<file path="src/rtl/riscv_mdu_iter.sv">
// riscv_mdu_iter: iterative RISC-V M-extension multiply/divide unit.
// Shift-add multiplier and restoring divider, one bit per cycle, sharing a
// single 2*WORD_WIDTH accumulator. Valid/ready on both sides, kill_i flushes.
// Optional feature macro: RISCV_MDU_FAST_MUL_EN selects a single-cycle array
// multiplier for MUL/MULH/MULHSU/MULHU; divides are unaffected.
module riscv_mdu_iter #(
  parameter int WORD_WIDTH = 32
) (
  input  logic                  clk,
  input  logic                  rst,
  input  logic [2:0]            op_i,
  input  logic [WORD_WIDTH-1:0] operand_a_i,
  input  logic [WORD_WIDTH-1:0] operand_b_i,
  input  logic                  valid_i,
  output logic                  ready_o,
  output logic [WORD_WIDTH-1:0] result_o,
  output logic                  valid_o,
  input  logic                  ready_i,
  input  logic                  kill_i
);

  localparam int CNT_WIDTH = $clog2(WORD_WIDTH);
  localparam logic [CNT_WIDTH-1:0] CNT_LAST = CNT_WIDTH'(WORD_WIDTH - 1);
  localparam logic [CNT_WIDTH-1:0] CNT_ONE  = CNT_WIDTH'(1);
  localparam logic [WORD_WIDTH-1:0] MOST_NEG = {1'b1, {(WORD_WIDTH-1){1'b0}}};

  typedef enum logic [2:0] {
    S_IDLE,
    S_MUL,
    S_DIV,
    S_FIXUP,
    S_DONE
  } state_t;

  state_t                    state_q, state_d;
  logic [CNT_WIDTH-1:0]      cnt_q;
  logic [2*WORD_WIDTH-1:0]   acc_q;    // product, or {remainder, quotient}
  logic [WORD_WIDTH-1:0]     opnd_q;   // multiplicand or divisor magnitude
  logic [2:0]                op_q;
  logic                      neg_q;    // apply two's-complement in FIXUP

  // ---------------------------------------------------------------------
  // Accept-time decode: signedness, magnitudes and special divide cases
  // ---------------------------------------------------------------------
  logic                  accept;
  logic                  is_div;
  logic                  a_signed, b_signed;
  logic                  sign_a, sign_b;
  logic [WORD_WIDTH-1:0] a_mag, b_mag;
  logic                  div_by_zero, div_ovf, special;
  logic [WORD_WIDTH-1:0] special_res;
  logic                  neg_res;

  // kill_i wins over a simultaneous request, so it blocks the accept here
  assign accept   = valid_i && (state_q == S_IDLE) && !kill_i;
  assign ready_o  = (state_q == S_IDLE);
  assign is_div   = op_i[2];

  assign a_signed = (op_i == 3'b001) || (op_i == 3'b010) ||
                    (op_i == 3'b100) || (op_i == 3'b110);
  assign b_signed = (op_i == 3'b001) || (op_i == 3'b100) || (op_i == 3'b110);
  assign sign_a   = a_signed && operand_a_i[WORD_WIDTH-1];
  assign sign_b   = b_signed && operand_b_i[WORD_WIDTH-1];
  // Negating the most negative value yields the same bit pattern, which is
  // exactly its unsigned magnitude, so no special handling is needed here.
  assign a_mag    = sign_a ? -operand_a_i : operand_a_i;
  assign b_mag    = sign_b ? -operand_b_i : operand_b_i;

  assign div_by_zero = is_div && (operand_b_i == '0);
  assign div_ovf     = is_div && !op_i[0] && (operand_a_i == MOST_NEG) &&
                       (operand_b_i == '1);
  assign special     = div_by_zero || div_ovf;

  // Remainder follows the dividend; quotient and product follow sign(a)^sign(b)
  assign neg_res = (is_div && op_i[1]) ? sign_a : (sign_a ^ sign_b);

  // Special-case result selection (divide by zero takes precedence)
  always_comb begin
    // NOTE: default first so every path assigns the output and no latch is inferred.
    special_res = '0;
    if (div_by_zero) begin
      special_res = op_i[1] ? operand_a_i : '1;
    end else if (div_ovf) begin
      special_res = op_i[1] ? '0 : operand_a_i;
    end
  end

`ifdef RISCV_MDU_FAST_MUL_EN
  logic [2*WORD_WIDTH-1:0] fast_prod;
  assign fast_prod = {{WORD_WIDTH{1'b0}}, a_mag} * {{WORD_WIDTH{1'b0}}, b_mag};
`endif

  // ---------------------------------------------------------------------
  // Iteration datapath
  // ---------------------------------------------------------------------
  logic [WORD_WIDTH:0]     mul_sum;
  logic [2*WORD_WIDTH-1:0] mul_next;
  logic [WORD_WIDTH:0]     div_shift, div_diff;
  logic [2*WORD_WIDTH-1:0] div_next;

  // Shift-add: low half holds the unconsumed multiplier bits, LSB first
  assign mul_sum  = {1'b0, acc_q[2*WORD_WIDTH-1:WORD_WIDTH]} +
                    (acc_q[0] ? {1'b0, opnd_q} : {(WORD_WIDTH+1){1'b0}});
  assign mul_next = {mul_sum, acc_q[WORD_WIDTH-1:1]};

  // Restoring divide: shift next dividend bit into the partial remainder;
  // bit WORD_WIDTH of the difference is the borrow (remainder < divisor).
  assign div_shift = acc_q[2*WORD_WIDTH-1:WORD_WIDTH-1];
  assign div_diff  = div_shift - {1'b0, opnd_q};
  assign div_next  = div_diff[WORD_WIDTH]
                   ? {div_shift[WORD_WIDTH-1:0], acc_q[WORD_WIDTH-2:0], 1'b0}
                   : {div_diff[WORD_WIDTH-1:0],  acc_q[WORD_WIDTH-2:0], 1'b1};

  // ---------------------------------------------------------------------
  // Sign correction and result selection for FIXUP
  // ---------------------------------------------------------------------
  logic [2*WORD_WIDTH-1:0] prod_fix;
  logic [WORD_WIDTH-1:0]   quo_fix, rem_fix, fixup_res;

  assign prod_fix = neg_q ? -acc_q : acc_q;
  assign quo_fix  = neg_q ? -acc_q[WORD_WIDTH-1:0] : acc_q[WORD_WIDTH-1:0];
  assign rem_fix  = neg_q ? -acc_q[2*WORD_WIDTH-1:WORD_WIDTH]
                          :  acc_q[2*WORD_WIDTH-1:WORD_WIDTH];

  // Pick low/high product word or quotient/remainder according to latched op
  always_comb begin
    fixup_res = '0;
    if (op_q[2]) begin
      fixup_res = op_q[1] ? rem_fix : quo_fix;
    end else if (op_q[1:0] == 2'b00) begin
      fixup_res = prod_fix[WORD_WIDTH-1:0];
    end else begin
      fixup_res = prod_fix[2*WORD_WIDTH-1:WORD_WIDTH];
    end
  end

  // ---------------------------------------------------------------------
  // FSM
  // ---------------------------------------------------------------------
  // State register
  always_ff @(posedge clk or posedge rst) begin
    if (rst) begin
      state_q <= S_IDLE;
    end else begin
      // NOTE: non-blocking assignments so every register samples pre-edge values.
      state_q <= state_d;
    end
  end

  // Next-state logic; kill_i returns to IDLE from any state
  always_comb begin
    state_d = state_q;
    if (kill_i) begin
      state_d = S_IDLE;
    end else begin
      case (state_q)
        S_IDLE: begin
          if (valid_i) begin
            if (special) begin
              state_d = S_DONE;
            end else if (is_div) begin
              state_d = S_DIV;
            end else begin
`ifdef RISCV_MDU_FAST_MUL_EN
              // Array product is captured at accept; only sign fixup remains
              state_d = S_FIXUP;
`else
              state_d = S_MUL;
`endif
            end
          end
        end
        S_MUL, S_DIV: begin
          if (cnt_q == CNT_LAST) begin
            state_d = S_FIXUP;
          end
        end
        S_FIXUP: state_d = S_DONE;
        S_DONE: begin
          if (ready_i) begin
            state_d = S_IDLE;
          end
        end
        default: state_d = S_IDLE;
      endcase
    end
  end

  // Datapath registers: operand latch, iteration, result and valid
  always_ff @(posedge clk or posedge rst) begin
    if (rst) begin
      // NOTE: every datapath register is reset so a mid-operation reset leaves no stale state.
      cnt_q    <= '0;
      acc_q    <= '0;
      opnd_q   <= '0;
      op_q     <= '0;
      neg_q    <= 1'b0;
      result_o <= '0;
      valid_o  <= 1'b0;
    end else begin
      valid_o <= (state_d == S_DONE);
      if (accept) begin
        op_q  <= op_i;
        neg_q <= neg_res;
        cnt_q <= '0;
        if (special) begin
          result_o <= special_res;
        end else if (is_div) begin
          acc_q  <= {{WORD_WIDTH{1'b0}}, a_mag};
          opnd_q <= b_mag;
        end else begin
`ifdef RISCV_MDU_FAST_MUL_EN
          acc_q  <= fast_prod;
          opnd_q <= a_mag;
`else
          acc_q  <= {{WORD_WIDTH{1'b0}}, b_mag};
          opnd_q <= a_mag;
`endif
        end
      end else if (!kill_i) begin
        case (state_q)
          S_MUL: begin
            acc_q <= mul_next;
            cnt_q <= cnt_q + CNT_ONE;
          end
          S_DIV: begin
            acc_q <= div_next;
            cnt_q <= cnt_q + CNT_ONE;
          end
          S_FIXUP: result_o <= fixup_res;
          default: ;
        endcase
      end
    end
  end

endmodule
</file>
<file path="config.mk">
export PLATFORM = asap7
export DESIGN_NAME = riscv_mdu_iter
export DESIGN_NICKNAME = d
export VERILOG_FILES = /design/src/rtl/riscv_mdu_iter.sv
export SDC_FILE = /design/constraint.sdc
export NUM_CORES = 1
export LEC_CHECK = 0
export ABC_AREA = 1
export BUFFER_PORTS_ARGS = -buffer_cell BUFx4_ASAP7_75t_R
export CORE_ASPECT_RATIO = 0.8
export CORE_MARGIN = 2
export CORE_UTILIZATION = 55
export CORNER = TC
export CTS_BUF_LIST = BUFx8_ASAP7_75t_R
export DETAILED_ROUTE_END_ITERATION = 6
export PLACE_DENSITY = 0.77
export SYNTH_ARGS = -nofsm -noshare
export SYNTH_HDL_FRONTEND = slang
export SYNTH_SLANG_ARGS = --single-unit
</file>
<file path="constraint.sdc">
# times in ps, capacitances in fF
create_clock -name clk -period 430 [get_ports clk]
set_input_delay 43 -clock clk [delete_from_list [all_inputs] [get_ports clk]]
set_output_delay 43 -clock clk [all_outputs]
set_load 1 [all_outputs]
</file>
### Yosys cells after proc, flatten, opt, wreduce, memory -nomap -nowiden

Cells that the tools add are included.

| cells by class | value |
|---|---|
| reduce and logical (&&, ||, !) cells | 28 |
| multiplexer cells | 35 |
| add/subtract/negate cells | 8 |
| eq/ne operators | 15 |
| bitwise operators | 2 |

Operators with widths:

| cell | count |
|---|---|
| $mux 32 | 18 |
| $mux 64 | 5 |
| $neg 32->32 | 4 |
| $pmux 64 s2 | 1 |
| $eq 32x32->1 const B | 2 |
| $neg 64->64 | 1 |
| $add 32x32->33 | 1 |
| $sub 33x32->33 | 1 |
| $logic_not 32->1 | 1 |
| $mux 3 | 5 |
| $mux 5 | 3 |
| $eq 3x3->1 const B | 4 |
| $pmux 3 s4 | 1 |
| $eq 3x2->1 const B | 3 |
| $logic_and 1x1->1 | 9 |
| $eq 3x1->1 const B | 2 |
| $logic_or 1x1->1 | 6 |
| $reduce_and 3->1 | 2 |
| $add 5x1->5 const B | 1 |
| $eq 5x5->1 const B | 1 |
| $ne 2x1->1 const B | 2 |
| $reduce_and 2->1 | 2 |
| $reduce_bool 2->1 | 2 |
| $logic_not 3->1 | 1 |
| other kinds (9) | 10 |

| word-level totals | value |
|---|---|
| word-level logic and storage cells | 96 |
| bits of input ports | 72 |
| register bits after elaboration | 141 |

### Longest topological paths before layout

Gate-level depths: netlist of the first run.

| depth | value |
|---|---|
| word-level depth | 10 |
| depth in mapped cells | 17 |
| gate-level depth less buffers | 15 |

### Worst setup path before layout of the first run

Ideal clock, no wire load.

| timing path | value |
|---|---|
| path type | register -> register |
| start point | register acc_q[32] |
| end point | register acc_q[49] |
| library setup time | 28.3 ps |
| data arrival time | 418.1 ps |
| slack | -16.5 ps |
| stages on the path, launching flop included | 14 |
| path buffers | 1 |
| required time | 401.7 ps |
| cells stage by stage | DFFASRHQNx1 -> BUFx2 -> INVx1 -> NAND2x1 -> FAx1 -> AOI211x1 -> NOR2x1 -> AOI21x1 -> NOR2x1 -> OAI21x1 -> AO21x1 -> AOI21x1 -> AOI21x1 -> OAI21x1 |

| between the ends | value |
|---|---|
| word-level cells in the longest chain between the ends | 5 |
| elaborated cells on any way between the ends | 6 |

RTL lines:

| what | RTL line | text |
|---|---|---|
| from (decl) | 37 | `logic [2*WORD_WIDTH-1:0] acc_q;` |
| from (signal assigned) | 209 | `acc_q <= {{WORD_WIDTH{1'b0}}, a_mag};` |
| from (signal assigned) | 216 | `acc_q <= {{WORD_WIDTH{1'b0}}, b_mag};` |
| from (signal assigned) | 223 | `acc_q <= mul_next;` |
| $sub 33x32->33 | 109 | `assign div_diff = div_shift - {1'b0, opnd_q};` |
| $mux 64 | 111 | `? {div_shift[WORD_WIDTH-1:0], acc_q[WORD_WIDTH-2:0], 1'b0}` |
| $pmux 64 s2 * | 221 | `case (state_q)` |
| $mux 64 * | 220 | `end else if (!kill_i) begin` |
| $mux 64 * | 202 | `if (accept) begin` |

Every way passes the cells marked *; elsewhere a longest branch is shown, timed or not. The select of a mux whose other input is x is not followed.
A chain may end at the register's enable or synchronous reset.

### Worst setup path after layout of the first run

| timing path | value |
|---|---|
| start point | register acc_q[31] |
| end point | register acc_q[49] |

| between the ends | value |
|---|---|
| word-level cells in the longest chain between the ends | 5 |

RTL lines:

| what | RTL line |
|---|---|
| $sub 33x32->33 | 109 |
| $mux 64 | 111 |
| $pmux 64 s2 | 221 |
| $mux 64 | 220 |
| $mux 64 | 202 |

No other way between the ends. The select of a mux whose other input is x is not followed.

==> results.py, run 1 <==
metrics = {
    "power_and_ir_drop": {
        "powerDensity_mw_per_mm2": 11400,
        "p_sw_frac": 0.521,
        "p_seq_frac": 0.150,
        "p_int_w": 0.00203,
        "vdd_drop_max_mv": 6.91,
        "comb_power_share": 0.770,
        "leakagePower_nw": 297,
        "p_clk_frac": 0.080,
        "switchingPower_w": 0.00221,
    },
    "finish": {
        "mostFrequentLayoutCells": "364 x NOR2x1, 359 x NAND2x1, 329 x INVx1, 327 x AOI21x1, 247 x OAI21x1",
        "layout-drive-gt1-share": 0.277,
        "fin_area_um2": 370,
        "diodes": 0,
        "layout_commonest_cell": "NOR2x1",
        "syn2layout_area_growth_pct": 11.0,
        "num-nets-final": 3417,
    },
    "floorplanning": {
        "io_pins": 106,
        "start_util": 0.556,
        "dieWidth_um": 31.5,
        "dieArea_um2": 821,
        "die_height_um": 26.0,
        "rows": 81,
        "fp.coreArea_um2": 600,
    },
    "synth": {
        "async_flop_share": 1.00,
        "yosysTopAreaCell": "DFFASRHQNx1",
        "netlist_top_cells_area": "DFFASRHQNx1 16%, AOI21x1 11%, NOR2x1 9.6%",
        "ys.flop_type": "DFFASRHQNx1",
        "ys_ff_latch": 140,
        "syn_area_per_cell_um2": 0.111,
        "synth_cells": 3014,
        "yosysUniqueCellTypes": 43,
        "yosysSeqAreaShare": 0.159,
        "synth_area_um2": 334,
        "netlist.area_leader.share": 0.159,
        "yosys_warnings": 1,
    },
    "place": {
        "placed_cell_area_um2": 362,
        "gp_congestion": 0.688,
        "portBuffers": 105,
        "dpl_worst_slack_ps": -0.644,
        "dp.final_hpwl_mm": 8.81,
    },
    "critical_path": {
        "crit_path_start": "acc_q[31]",
        "cp-start-kind": "flop",
        "crit_family": "compound AO/OA/AOI/OAI gates",
        "rrSetupSlack_ps": 5,
        "cp-end-kind": "flop",
        "cp_num_buf_inv": 3,
        "cpMaxStageDelayCell": "DFFASRHQNx1",
        "rr_startpoint": "acc_q[31]",
        "cp_max_fo": 13,
        "crit_chain": "INVx2 -> NOR2x1 -> FAx1 -> BUFx3 -> OAI21x1 -> AOI21x1 -> NAND2x1 -> AOI21x1 -> OAI21x1 -> NAND3x2 -> NAND2x2 -> BUFx10 -> NAND2x2 -> AOI21x1 -> OAI21x1",
        "critPathArrivalTime_ps": 472,
        "cp.required_ps": 477,
        "cpPeakStageDelay_ps": 66,
        "crit_type": "flop to flop",
    },
    "route": {
        "vias_per_cell": 8.26,
        "avgRoutedWirePerCell_um": 2.94,
        "first_pass_iters": 4,
        "drtAntennaViolNets": 0,
        "num_vias": 29400,
        "drtIter0Drc": 673,
        "routed_wl_mm": 10.5,
        "drc": 0,
    },
    "clock_network": {
        "root_buffer": "BUFx8",
        "clk_pin_slew_ps": 18,
        "cts_tree": "built",
        "htreeDepth": 4,
        "clock_path_buffers": 2,
        "cts_made_buffers": 17,
        "clkSinkCount": 140,
        "clock_latency_ps": 70,
    },
    "timing": {
        "worst_slew_pin_slew_ps": 230,
        "setup_violations": 0,
        "maxSlewViolCount": 0,
        "fmax_mhz": 2350,
        "skew_ps": 5.74,
        "hold_violations": 0,
        "fin_crit_ps": 425,
        "postLayoutSetupSlackWorst_ps": 4.70,
        "min_period_over_period": 0.989,
        "slew_headroom": 0.281,
    },
    "worst_hold_path": {
        "hp-class": "input port to asynchronous set/reset pin",
    },
    "global_route": {
        "grt_pass1_vias": 25200,
        "grt_max_degree": 141,
        "grt_overflow": 0,
        "grt_pass1_wl_mm": 15.1,
        "grt_use_total": 0.149,
    },
    "outcome": {
        "status": "complete, no violations",
    },
    "flow_run": {
        "drv_cap": 0,
    },
}
-- registers in the layout, indices dropped and copies added (netlist names) --
register	flops
cnt_q	5
op_q	3
neg_q	1
opnd_q	32
state_q	3
result_o	32
acc_q	64
-- metal layers --
layer,up-vias,wire length (um),track usage
M3,3032,4600,0.273
M4,269,2350,0.0949
M1,10400,-,-
M5,28,227,0.0211
M7,-,0,0
M6,0,44,0.00124
M2,15700,3240,0.341
-- stage by stage --
step | TNS, ps | hold slack, ps | power, W | cells | utilization
after floorplan | 0 | 37.6 | 0.00323 | 3153 | -
after global placement | 0 | 60.0 | 0.00376 | 3501 | 0.603
after detailed placement | -0.644 | 61.8 | 0.00380 | 3501 | 0.603
after CTS | 0 | 7.45 | 0.00414 | 3538 | 0.612
after global routing | -6.43 | 3.87 | 0.00434 | 3559 | 0.617
final | 0 | 3.67 | 0.00424 | 3559 | 0.617
-- worst reg2reg max path, delay by kind of cell, from the launching register on --
| kind | cells | stage delay (ps) |
|---|---|---|
| AND/OR/NAND/NOR | 5 | 110 |
| buffers and inverters | 3 | 85 |
| flip-flops | 1 | 66 |
| AO/OA/AOI/OAI | 6 | 105 |
| adder cells (fa/ha/maj) | 1 | 38 |
-- cell families after synthesis --
group / share of synthesized area
other: 0.000131
AO/OA/AOI/OAI: 0.323
XOR/XNOR: 0.0957
buffers and inverters: 0.0925
flip-flops: 0.159
AND/OR/NAND/NOR: 0.328
adder cells (fa/ha/maj): 0.00122
-- cell type report --
type | count | area (um^2)
timing repair buffer | 338 | 33.5
clock buffer | 17 | 2.97
inverter | 363 | 16.4
multi-input combinational | 2343 | 250
sequential | 140 | 53.1
tap | 203 | 5.92
clock inverter | 15 | 2.03
tie | 140 | 6.12
fill | 3131 | 229
-- synthesized netlist by cell type (29+ instances only) --
master       number
XOR2x2          173
BUFx3            29
AND3x1           98
DFFASRHQNx1     140
AND4x1           38
NAND2x1         366
AOI21x1         327
INVx1           336
OAI21x1         247
AND2x2          136
NAND3x1          39
OA21x2           98
NOR2x1          368
BUFx2           112
OR3x1            37
AO21x1          232
-- power by group through the flow --
stage	clock network [W]	registers (W)	logic, W
finish	0.000340	0.000634	0.00326
global route	0.000348	0.000639	0.00336
CTS	0.000335	0.000633	0.00317
detailed placement	0	0.000641	0.00316
global placement	0	0.000639	0.00312
floorplan	0	0.000589	0.00264
-- final timing paths --
check / cells after the start / endpoint
setup reg to reg: 15 / acc_q[49]
max in group asynchronous: 4 / result_o[24]
hold reg to reg: 1 / result_o[2]
min in group clk: 2 / op_q[0]
hold / removal: 3 / acc_q[7]
setup / recovery: 15 / acc_q[49]
-- repair_timing --
action	CTS	global route
gates resized for setup	0	19
endpoints found under the setup margin	2	22
hold endpoints to repair	1	0
pin swaps	3	13
gates cloned	0	0
hold buffers	2	0
setup buffers	3	20
No activity file was read; power rests on OpenSTA's default activity.
==> run 2, diff against run 1 <==
CORE_UTILIZATION = 58   (was 55)
PLACE_DENSITY = 0.81   (was 0.77)
==> results.py, run 2 (synthesis gave the netlist of run 1 again) <==
metrics = {
    "outcome": {
        "status": "complete, no violations",
    },
    "route": {
        "drtAntennaViolNets": 0,
        "drc": 0,
        "drtIter0Drc": 714,
        "num_vias": 29400,
        "first_pass_iters": 4,
        "routed_wl_mm": 10.4,
        "avgRoutedWirePerCell_um": 2.89,
        "vias_per_cell": 8.21,
    },
    "critical_path": {
        "cp-end-kind": "flop",
        "cp_max_fo": 29,
        "cp-start-kind": "flop",
        "critPathArrivalTime_ps": 480,
        "cp.required_ps": 482,
        "crit_type": "flop to flop",
    },
    "power_and_ir_drop": {
        "p_seq_frac": 0.149,
        "p_clk_frac": 0.081,
        "leakagePower_nw": 301,
        "p_sw_frac": 0.519,
        "p_total_w": 0.00429,
        "vdd_drop_max_mv": 5.97,
        "switchingPower_w": 0.00222,
        "p_int_w": 0.00206,
        "comb_power_share": 0.770,
        "powerDensity_mw_per_mm2": 11500,
    },
    "floorplanning": {
        "rows": 78,
        "start_util": 0.593,
        "io_pins": 106,
        "fp.coreArea_um2": 563,
        "dieArea_um2": 784,
        "die_height_um": 25.5,
        "dieWidth_um": 30.8,
    },
    "global_route": {
        "grt_max_degree": 65,
        "grt_pass1_wl_mm": 14.9,
        "grt_overflow": 0,
        "grt_pass1_vias": 25200,
        "grt_use_total": 0.152,
    },
    "finish": {
        "regMostFlops": "acc_q",
        "layout-drive-gt1-share": 0.284,
        "diodes": 0,
        "seqCellArea_um2": 53.1,
        "fin_area_um2": 374,
        "multi_input_area_um2": 251,
        "mostFrequentLayoutCells": "361 x NOR2x1, 358 x NAND2x1, 328 x INVx1, 327 x AOI21x1, 247 x OAI21x1",
        "layout_commonest_cell": "NOR2x1",
        "num-nets-final": 3447,
        "nFillCells": 2848,
        "largest_reg_flops": 64,
        "reg_top3": "acc_q: 64 flops, opnd_q: 32 flops, result_o: 32 flops",
        "syn2layout_area_growth_pct": 11.9,
    },
    "clock_network": {
        "clkSinkCount": 140,
        "cts_made_buffers": 17,
        "clk_pin_slew_ps": 19,
        "clock_path_buffers": 2,
        "clock_latency_ps": 72,
        "htreeDepth": 4,
        "cts_tree": "built",
        "root_buffer": "BUFx8",
    },
    "timing": {
        "slew_headroom": 0.389,
        "skew_ps": 7.14,
        "min_period_over_period": 0.996,
        "timing.hold.ws_ps": 9.59,
        "rsz0062_at_grt": "yes",
        "setup_violations": 0,
        "fmax_mhz": 2340,
        "postLayoutSetupSlackWorst_ps": 1.80,
        "worst_slew_pin_slew_ps": 195,
        "hold_violations": 0,
        "maxSlewViolCount": 0,
        "fin_tns_setup_ps": 0,
        "fin_crit_ps": 428,
    },
    "place": {
        "dp.final_hpwl_mm": 8.71,
        "gp_congestion": 0.727,
        "portBuffers": 105,
        "placed_cell_area_um2": 363,
        "dpl_worst_slack_ps": -9.72,
    },
    "worst_hold_path": {
        "hp-class": "input port to flop",
    },
    "flow_run": {
        "drv_cap": 0,
    },
}
==> run 2: cell types whose count changed in the layout (fill, tap and decap cells not counted), moves of 2 or more <==
cell,change
BUFx10,-4
CKINVDCx6p67,+2
NOR2x2,+3
NOR2x1,-3
INVx3,-2
OR3x2,-2
OR3x1,+2
BUFx6f,+4
INVx5,-2
BUFx3,+28
==> run 2: timing repair <==
| action | in CTS | in global routing |
|---|---|---|
| setup endpoints to repair | 10 | 34 |
| endpoints found under the hold margin | 1 | 3 |
| hold buffers | 2 | 1 |
| pin swaps | 4 | 33 |
| setup buffers | 2 | 39 |
| gates cloned | 0 | 0 |
| gates resized for setup | 2 | 19 |
==> run 2: area by class of cell <==
class | instances | area share
clock buffers | 17 | 0.00796
tie cells | 140 | 0.0164
repair buffers | 368 | 0.0957
clock inverters | 15 | 0.00765
inverters | 363 | 0.0440
multi-input cells | 2343 | 0.671
flip-flops and latches | 140 | 0.142
well taps | 196 | 0.0153
==> run 2: final timing paths <==
kind / startpoint / end / slack, ps / cells past startpoint
worst max-delay path: acc_q[0] / acc_q[60] / 2 / 14
worst min-delay path: op_i[0] / op_q[0] / 10 / 2
worst max register to register: acc_q[0] / acc_q[60] / 2 / 14
worst min register to register: result_o[2] / result_o[2] / 60 / 1
max in group asynchronous: rst / result_o[22] / 268 / 4
min in group asynchronous: rst / acc_q[5] / 14 / 3
==> run 2: worst max-delay path, stage by stage (launching register included) <==
cell and delay (ps):
DFFASRHQNx1 75, BUFx6f 29, BUFx10 30, BUFx3 34, OA21x2 28, NOR2x1 29
NAND2x1 28, OAI21x1 21, AOI21x1 17, NAND2x1 17, OAI21x1 18, AND2x2 25
NOR2x1 15, OAI21x1 12, NAND2x1 15
==> run 2: metrics by stage <==
step / util / cells
2_1_floorplan: - / 3153
3_3_place_gp: 0.644 / 3506
3_5_place_dp: 0.644 / 3506
4_1_cts: 0.655 / 3542
5_1_grt: 0.664 / 3582
6_report: 0.664 / 3582
==> run 2: layer usage <==
layer  wire (um)  up-vias  share of wire  global-route usage
M2          3090    15500           0.30               0.343
M3          4510     3075           0.44               0.277
M5           245       49          0.024              0.0218
M6            87        2         0.0084             0.00546
M1             -    10400              -                   -
M4          2410      322           0.23               0.104
M7             7        -        0.00068             0.00107
==> run 2: power by group through the flow <==
stage          Clock, W  Sequential, W  Combinational, W
2_1_floorplan         0       0.000589           0.00264
3_3_place_gp          0       0.000644           0.00313
3_5_place_dp          0       0.000647           0.00317
4_1_cts        0.000343       0.000638           0.00319
5_1_grt        0.000359       0.000642           0.00339
6_report       0.000349       0.000637           0.00330
==> run 3, diff against run 2 <==
PLACE_DENSITY = unset   (was 0.81)
PLACE_DENSITY_LB_ADDON = 0.12   (was unset)
==> results.py, run 3 (synthesis gave the netlist of run 1 again) <==
metrics = {
    "place": {
        "portBuffers": 105,
        "gp_congestion": 0.694,
        "dp.final_hpwl_mm": 8.91,
        "dp_cells": 3503,
    },
    "critical_path": {
        "crit_type": "flop to flop",
        "rrSetupSlack_ps": 7,
        "r2r_cells": 16,
        "cp-end-kind": "flop",
        "cpPeakStageDelay_ps": 77,
        "cp_max_fo": 11,
        "cpMaxStageDelayCell": "DFFASRHQNx1",
        "cp_num_buf_inv": 4,
        "cp-start-kind": "flop",
        "rr_startpoint": "acc_q[0]",
        "crit_chain": "BUFx6f -> BUFx6f -> NOR2x1 -> NAND2x1 -> NAND2x1 -> BUFx3 -> NOR2x1 -> AND2x2 -> NAND2x1 -> NOR2x1 -> NAND2x2 -> INVx2 -> OAI21x1 -> AOI21x1 -> AOI21x1 -> OAI21x1",
        "critPathArrivalTime_ps": 485,
        "crit_family": "simple AND/OR/NAND/NOR gates",
        "r2r-end": "acc_q[55]",
        "cp.required_ps": 492,
    },
    "finish": {
        "utilization": 0.659,
        "nFillCells": 3226,
        "instances_no_fill": 3560,
        "num-nets-final": 3425,
        "multi_input_area_um2": 251,
        "mostFrequentLayoutCells": "360 x NAND2x1, 355 x NOR2x1, 331 x INVx1, 327 x AOI21x1, 247 x OAI21x1",
        "layout-drive-gt1-share": 0.280,
        "syn2layout_area_growth_pct": 11.2,
        "reg_top3": "acc_q: 64 flops, opnd_q: 32 flops, result_o: 32 flops",
        "layout_commonest_cell": "NAND2x1",
        "diodes": 0,
        "regMostFlops": "acc_q",
        "seqCellArea_um2": 53.1,
        "largest_reg_flops": 64,
    },
    "clock_network": {
        "htreeDepth": 4,
        "clk_pin_slew_ps": 19,
        "clock_latency_ps": 68,
        "root_buffer": "BUFx8",
        "clkSinkCount": 140,
        "cts_made_buffers": 17,
        "cts_tree": "built",
        "clock_path_buffers": 2,
    },
    "route": {
        "drc": 0,
        "num_vias": 29200,
        "drtIter0Drc": 615,
        "vias_per_cell": 8.19,
        "first_pass_iters": 5,
        "avgRoutedWirePerCell_um": 2.94,
        "drtAntennaViolNets": 0,
        "routed_wl_mm": 10.5,
    },
    "timing": {
        "maxSlewViolCount": 0,
        "fmax_mhz": 2360,
        "skew_ps": 5.91,
        "rsz0062_at_grt": "yes",
        "hold_violations": 0,
        "slew_headroom": 0.440,
        "setup_violations": 0,
        "fin_crit_ps": 423,
        "worst_slew_pin_slew_ps": 179,
        "min_period_over_period": 0.984,
    },
    "global_route": {
        "grt_use_m4": 0.0963,
        "grt_max_degree": 55,
        "top_usage_layer": "M2",
        "m2_usage": 0.359,
        "grt_pass1_vias": 24800,
        "grt_use_total": 0.155,
        "grtUsagem3": 0.282,
        "grt_overflow": 0,
        "grt_pass1_wl_mm": 15.1,
    },
    "floorplanning": {
        "dieArea_um2": 784,
        "io_pins": 106,
        "rows": 78,
        "die_height_um": 25.5,
        "fp.coreArea_um2": 563,
        "dieWidth_um": 30.8,
        "start_util": 0.593,
    },
    "worst_hold_path": {
        "whs_endpoint": "result_o[18]",
        "hold_depth": 3,
        "min_from": "operand_a_i[18]",
        "hp-class": "input port to flop",
    },
    "power_and_ir_drop": {
        "p_total_w": 0.00426,
        "powerDensity_mw_per_mm2": 11500,
        "vdd_drop_max_mv": 5.66,
        "leakagePower_nw": 299,
    },
    "flow_run": {
        "drv_cap": 0,
    },
    "outcome": {
        "status": "complete, no violations",
    },
}
run 3: per-stage QoR:
step / setup TNS [ps] / worst slack, ps / instance area [um^2] / hold WS, ps
finish: 0 / 6.73 / 371 / 12.0
global route: -9.28 / -3.11 / 371 / 10.0
CTS: 0 / 0.536 / 368 / 2.20
detailed placement: -7.77 / -2.63 / 363 / 58.4
global placement: 0 / 4.40 / 363 / 59.1
floorplan: 0 / 2.56 / 340 / 37.6
run 3: per-layer routing:
layer / routed length, um / up-vias
M7: 0 / -
M6: 23 / 0
M5: 251 / 20
M4: 2160 / 231
M3: 4550 / 2778
M2: 3490 / 15700
M1: - / 10400
run 3: worst max path at each step:
| stage | start | cells after the start | end |
|---|---|---|---|
| after floorplan | acc_q[0] | 14 | acc_q[49] |
| after global placement | acc_q[0] | 13 | acc_q[57] |
| after detailed placement | acc_q[0] | 14 | acc_q[58] |
| after CTS | acc_q[0] | 15 | acc_q[55] |
| after global routing | acc_q[0] | 14 | acc_q[51] |
| final | acc_q[0] | 16 | acc_q[55] |
run 3: what timing repair did:
| item | CTS | global route |
|---|---|---|
| hold buffers | 2 | 1 |
| setup buffers | 1 | 21 |
| endpoints found under the hold margin | 1 | 4 |
| gates resized for setup | 1 | 24 |
| endpoints found under the setup margin | 6 | 15 |
| pin swaps | 2 | 29 |
run 3: cell type report:
class | instances | share of cell area
Sequential cell | 140 | 0.143
Inverter | 363 | 0.0442
Clock buffer | 20 | 0.00943
Multi-Input combinational cell | 2343 | 0.676
Tap cell | 196 | 0.0154
Timing Repair Buffer | 346 | 0.0920
Tie cell | 140 | 0.0165
Clock inverter | 12 | 0.00346
run 3: worst reg2reg max path, stage delays in order (launching register included):
cell and delay [ps]:
DFFASRHQNx1 77, BUFx6f 34, BUFx6f 31, NOR2x1 23, NAND2x1 16, NAND2x1 24, BUFx3 27, NOR2x1 10
AND2x2 30, NAND2x1 25, NOR2x1 26, NAND2x2 18, INVx2 13, OAI21x1 15, AOI21x1 15, AOI21x1 21
OAI21x1 13
run 3: report_power, final:
part	leakage, nW	switching [W]	internal [W]	total (W)
clock network	6.04	0.000178	0.000171	0.000349
registers	23.5	0.000145	0.000493	0.000639
logic	269	0.00187	0.00140	0.00327
